File: config.mk
export PLATFORM = asap7
export DESIGN_NAME = byte_pair_packer
export DESIGN_NICKNAME = d
export VERILOG_FILES = /design/src/rtl/byte_pair_pkg.sv /design/src/rtl/byte_pair_packer.sv
export SDC_FILE = /design/constraint.sdc
export NUM_CORES = 1
export LEC_CHECK = 0
export BUFFER_PORTS_ARGS = -buffer_cell BUFx3_ASAP7_75t_R
export CORE_MARGIN = 1
export CORE_UTILIZATION = 55
export CORNER = TC
export CTS_CLUSTER_SIZE = 8
export DETAILED_ROUTE_END_ITERATION = 8
export PLACE_DENSITY_LB_ADDON = 0.3
export SLEW_MARGIN = 15
export SYNTH_ARGS = -nofsm -noshare
export SYNTH_HDL_FRONTEND = slang
export SYNTH_SLANG_ARGS = --single-unit
File: constraint.sdc
# times in ps, capacitances in fF
create_clock -name clk -period 300 [get_ports clk]
set_input_delay 30 -clock clk [delete_from_list [all_inputs] [get_ports clk]]
set_output_delay 30 -clock clk [all_outputs]
set_load 1 [all_outputs]
File: src/rtl/byte_pair_pkg.sv
// byte_pair_pkg
//   Shared types and constants for the byte pair packer.
//   BYTE_W  : width of one input byte
//   WORD_W  : width of one assembled output word
//   state_t : packer occupancy (EMPTY / HALF / FULL)
package byte_pair_pkg;

   localparam int BYTE_W = 8;
   localparam int WORD_W = 16;

   typedef enum logic [1:0] {
      EMPTY = 2'd0,   // nothing held
      HALF  = 2'd1,   // first byte held, waiting for the second
      FULL  = 2'd2    // complete word held and offered downstream
   } state_t;

endpackage

File: src/rtl/byte_pair_packer.sv
// byte_pair_packer
//   Collects two consecutive accepted bytes into one 16-bit word and offers
//   it on a valid/ready output. A partial byte can be discarded with flush.
//
//   Parameters
//     LOW_FIRST : 1 = first byte goes to __out0[7:0], 0 = to __out0[15:8]
//     CNT_W     : width of the consumed-word counter
//
//   Ports
//     clk, rst       : clock, synchronous active-high reset
//     __in0*         : byte input stream (valid/ready)
//     flush          : drop a held partial byte
//     __out0*        : word output stream (valid/ready), zero when not valid
//     __pending      : one byte held, word not yet complete
//     __words        : number of words consumed (wraps)
module byte_pair_packer
   import byte_pair_pkg::*;
#(
   parameter int unsigned LOW_FIRST = 1,
   parameter int unsigned CNT_W     = 16
) (
   input  logic              clk,
   input  logic              rst,
   input  logic [BYTE_W-1:0] __in0,
   input  logic              __in0_valid,
   output logic              __in0_ready,
   input  logic              flush,
   output logic [WORD_W-1:0] __out0,
   output logic              __out0_valid,
   input  logic              __out0_ready,
   output logic              __pending,
   output logic [CNT_W-1:0]  __words
);

   state_t             state_q;
   logic [BYTE_W-1:0]  byte_q;
   logic [WORD_W-1:0]  word_q;
   logic [CNT_W-1:0]   words_q;

   logic byte_hs;
   logic word_hs;

   // In FULL a byte can only enter when the held word leaves in the same
   // cycle, which gives back-to-back words without a bubble.
   assign __in0_ready = !flush && ((state_q != FULL) || __out0_ready);
   assign byte_hs     = __in0_valid && __in0_ready;
   assign word_hs     = (state_q == FULL) && __out0_ready;

   always_ff @(posedge clk) begin
      if (rst) begin
         state_q <= EMPTY;
         byte_q  <= '0;
         word_q  <= '0;
         words_q <= '0;
      end else begin
         unique case (state_q)
            EMPTY: begin
               if (byte_hs) begin
                  byte_q  <= __in0;
                  state_q <= HALF;
               end
            end
            HALF: begin
               if (flush) begin
                  byte_q  <= '0;
                  state_q <= EMPTY;
               end else if (byte_hs) begin
                  if (LOW_FIRST != 0) word_q <= {__in0, byte_q};
                  else                word_q <= {byte_q, __in0};
                  state_q <= FULL;
               end
            end
            FULL: begin
               // word_q is cleared on exit so the output reads zero when idle
               if (word_hs) begin
                  word_q <= '0;
                  if (byte_hs) begin
                     byte_q  <= __in0;
                     state_q <= HALF;
                  end else begin
                     state_q <= EMPTY;
                  end
               end
            end
            default: state_q <= EMPTY;
         endcase

         if (word_hs) words_q <= words_q + CNT_W'(1);
      end
   end

   assign __out0       = word_q;
   assign __out0_valid = (state_q == FULL);
   assign __pending    = (state_q == HALF);
   assign __words      = words_q;

endmodule

==> flow_summary.ini <==
[run_status]
status = completed

[critical_path]
startpoint = state_q[0]
r2r_setup_slack_ps = 26
cp_max_fo = 15
reg2reg_from = __words[8]
worstSetupEndpointType = output port
r2r_cells = 4
path_class = reg -> out
worstPathArrival_ps = 253
r2r-end = __words[13]
cp_data_required_time_ps = 270
crit_path_end = __in0_ready
cp-start-kind = flop

[synthesis]
synth.avg_cell_area_um2 = 0.1231
synth-warning-count = 1
syn_nets = 260
synth_seq_cells = 42
syn-cell-area_um2 = 30.40
synth_cell_types = 24
synth_seq_area_share_pct = 40.29
syn_inst = 247

[final_layout]
fin_nets = 314
n_fill_cell = 275
drive_above_1_share_pct = 39.74
diodes = 0
area_delta_synth_final_pct = 20.48
final_common_cell = BUFx3
mostFrequentLayoutCells = BUFx3, DFFHQNx1, INVx1

[placement]
gp_congestion = 0.5170
dp_hpwl_um = 386
io_buffers = 47

[clock_network]
numCtsBuffers = 5
cts_tree = built
path_clk_slew_ps = 39
clk_path_buf_depth = 2
clock_sink_count = 42
root_buffer = BUFx2
htree_num_levels = 2
insertion_delay_ps = 55
postCtsSetupBuffers = 0
ctsResizeCount = 0

[die]
die-width_um = 9.434
start_util_pct = 56.37
dieArea_um2 = 89.00
ios = 48
core-area_um2 = 53.93
dieHeight_um = 9.434
placementRows = 27

[global_route]
grt_pass1_wl_um = 900
grt_start_max_net_pins = 22
grt_pass1_vias = 2056
overflow = 0
grt_use_total_pct = 7.807

[sta]
clock.fmax_mhz = 3534
hold_viol_final = 0
rsz0062_at_grt = no
tns_ps = 0
finalMaxSlewViolations = 0
layout_min_cycle_time_ps = 283.0
fin_skew_ps = 6.024
worst_slew_pin_slew_ps = 89.23
relSlewSlack_pct = 72.12
finalSetupViolations = 0
min_period_over_period_pct = 94.32
whs_ps = 2.296

[worst_hold_path]
hold_class = in -> reg
hold_start = rst

[route]
ant_nets = 0
drc = 0
vias = 2163
drt_iter0_markers = 52
drt-pass1-iter-count = 3
wl_um = 526
wl_per_cell_um = 1.478
avgViaCountPerCell = 6.076

[pwr]
p_leak_nw = 37.24
cellPowerDensity_nw_per_um2 = 7592
ir_worst_vdd_mv = 1.933

[run]
drv_cap = 0
## worst max-delay path, stage by stage, from the launching register on
cell	delay (ps)
DFFHQNx1	64
BUFx3	34
INVx1	22
OR3x1	37
AND2x2	23
BUFx3	17
## worst min path at each step
stage | to | slack [ps] | depth (start not counted)
floorplan | state_q[0] | 37 | 2
global placement | state_q[0] | 56 | 3
detailed placement | state_q[0] | 56 | 3
CTS | __out0[11] | 1 | 2
global route | __out0[14] | 0.6 | 2
finish | __out0[11] | 2 | 2
## kinds of logic after synthesis
kind of cell,after synthesis,synth area share [%]
AOI/OAI and AO/OA,48,17.79
and+or+nand+nor,97,29.50
xor gates and xnor gates,4,2.110
buffers and inverters,56,10.31
DFF,42,40.29
## registers in the layout, indices dropped and copies added (netlist names)
signal	flops
byte_q	8
__words	16
__out0	16
state_q	2
## Yosys cell counts, drive strengths merged
| cell | instances | area [um^2] |
|---|---|---|
| AND4 | 1 | 0.1021 |
| AOI211 | 1 | 0.1750 |
| AND2 | 16 | 1.400 |
| OR4 | 7 | 0.7144 |
| OR5 | 2 | 0.2333 |
| OR2 | 14 | 1.225 |
| NAND2 | 11 | 0.9623 |
| AO21 | 9 | 0.7873 |
| AOI21 | 18 | 2.100 |
| NOR3 | 4 | 0.6415 |
| INV | 38 | 1.662 |
| XNOR2 | 4 | 0.6415 |
| OA21 | 1 | 0.1021 |
| DFFHQN | 42 | 12.25 |
| OA211 | 11 | 1.283 |
| BUF | 18 | 1.473 |
| AOI22 | 1 | 0.1458 |
| OAI21 | 7 | 0.8165 |
| OR3 | 25 | 2.202 |
| AND3 | 8 | 0.6998 |
| NOR2 | 9 | 0.7873 |
## timing repair
item,4_1_cts,5_1_grt
setup endpoints to repair,0,0
hold endpoints to repair,10,0
hold buffers,10,0
## where the power goes
group	leakage, nW	internal (mW)	switching (mW)
logic	27.5	0.0151	0.0159
clock network	0.554	0.0249	0.0526
registers	9.22	0.168	0.00163
## stage by stage
step | setup slack (ps) | total power [mW] | cells | util [%] | instance area, um^2
after detailed placement | 33.56 | 0.2060 | 338 | 65.48 | 35.31
after floorplan | 43.97 | 0.1976 | 247 | - | 30.40
after CTS | 17.04 | 0.2790 | 356 | 67.91 | 36.63
after global placement | 36.96 | 0.2057 | 338 | 65.48 | 35.31
after global routing | 6.490 | 0.2847 | 356 | 67.91 | 36.63
final | 17.03 | 0.2781 | 356 | 67.91 | 36.63
## per-layer routing
layer	vias up	part of all wire, %	wire length [um]	GRT usage, %
M7	-	0	0	0
M6	0	0	0	0
M5	0	4.0	21	3.045
M4	31	10	53	3.469
M3	117	44	231	13.91
M2	1103	42	219	17.91
M1	912	-	-	-
## area by class of cell
cell class                 count  area, um^2  area share (%)
clock buffer                   7      0.5103           1.393
clock inverter                 1     0.07290          0.1990
inverter                      38       1.662           4.538
multi-input combinational    149       15.02           41.00
sequential                    42       12.25           33.44
tap                           54       1.575           4.299
timing repair buffer          65       5.540           15.13
(Power assumes the default switching activity.)
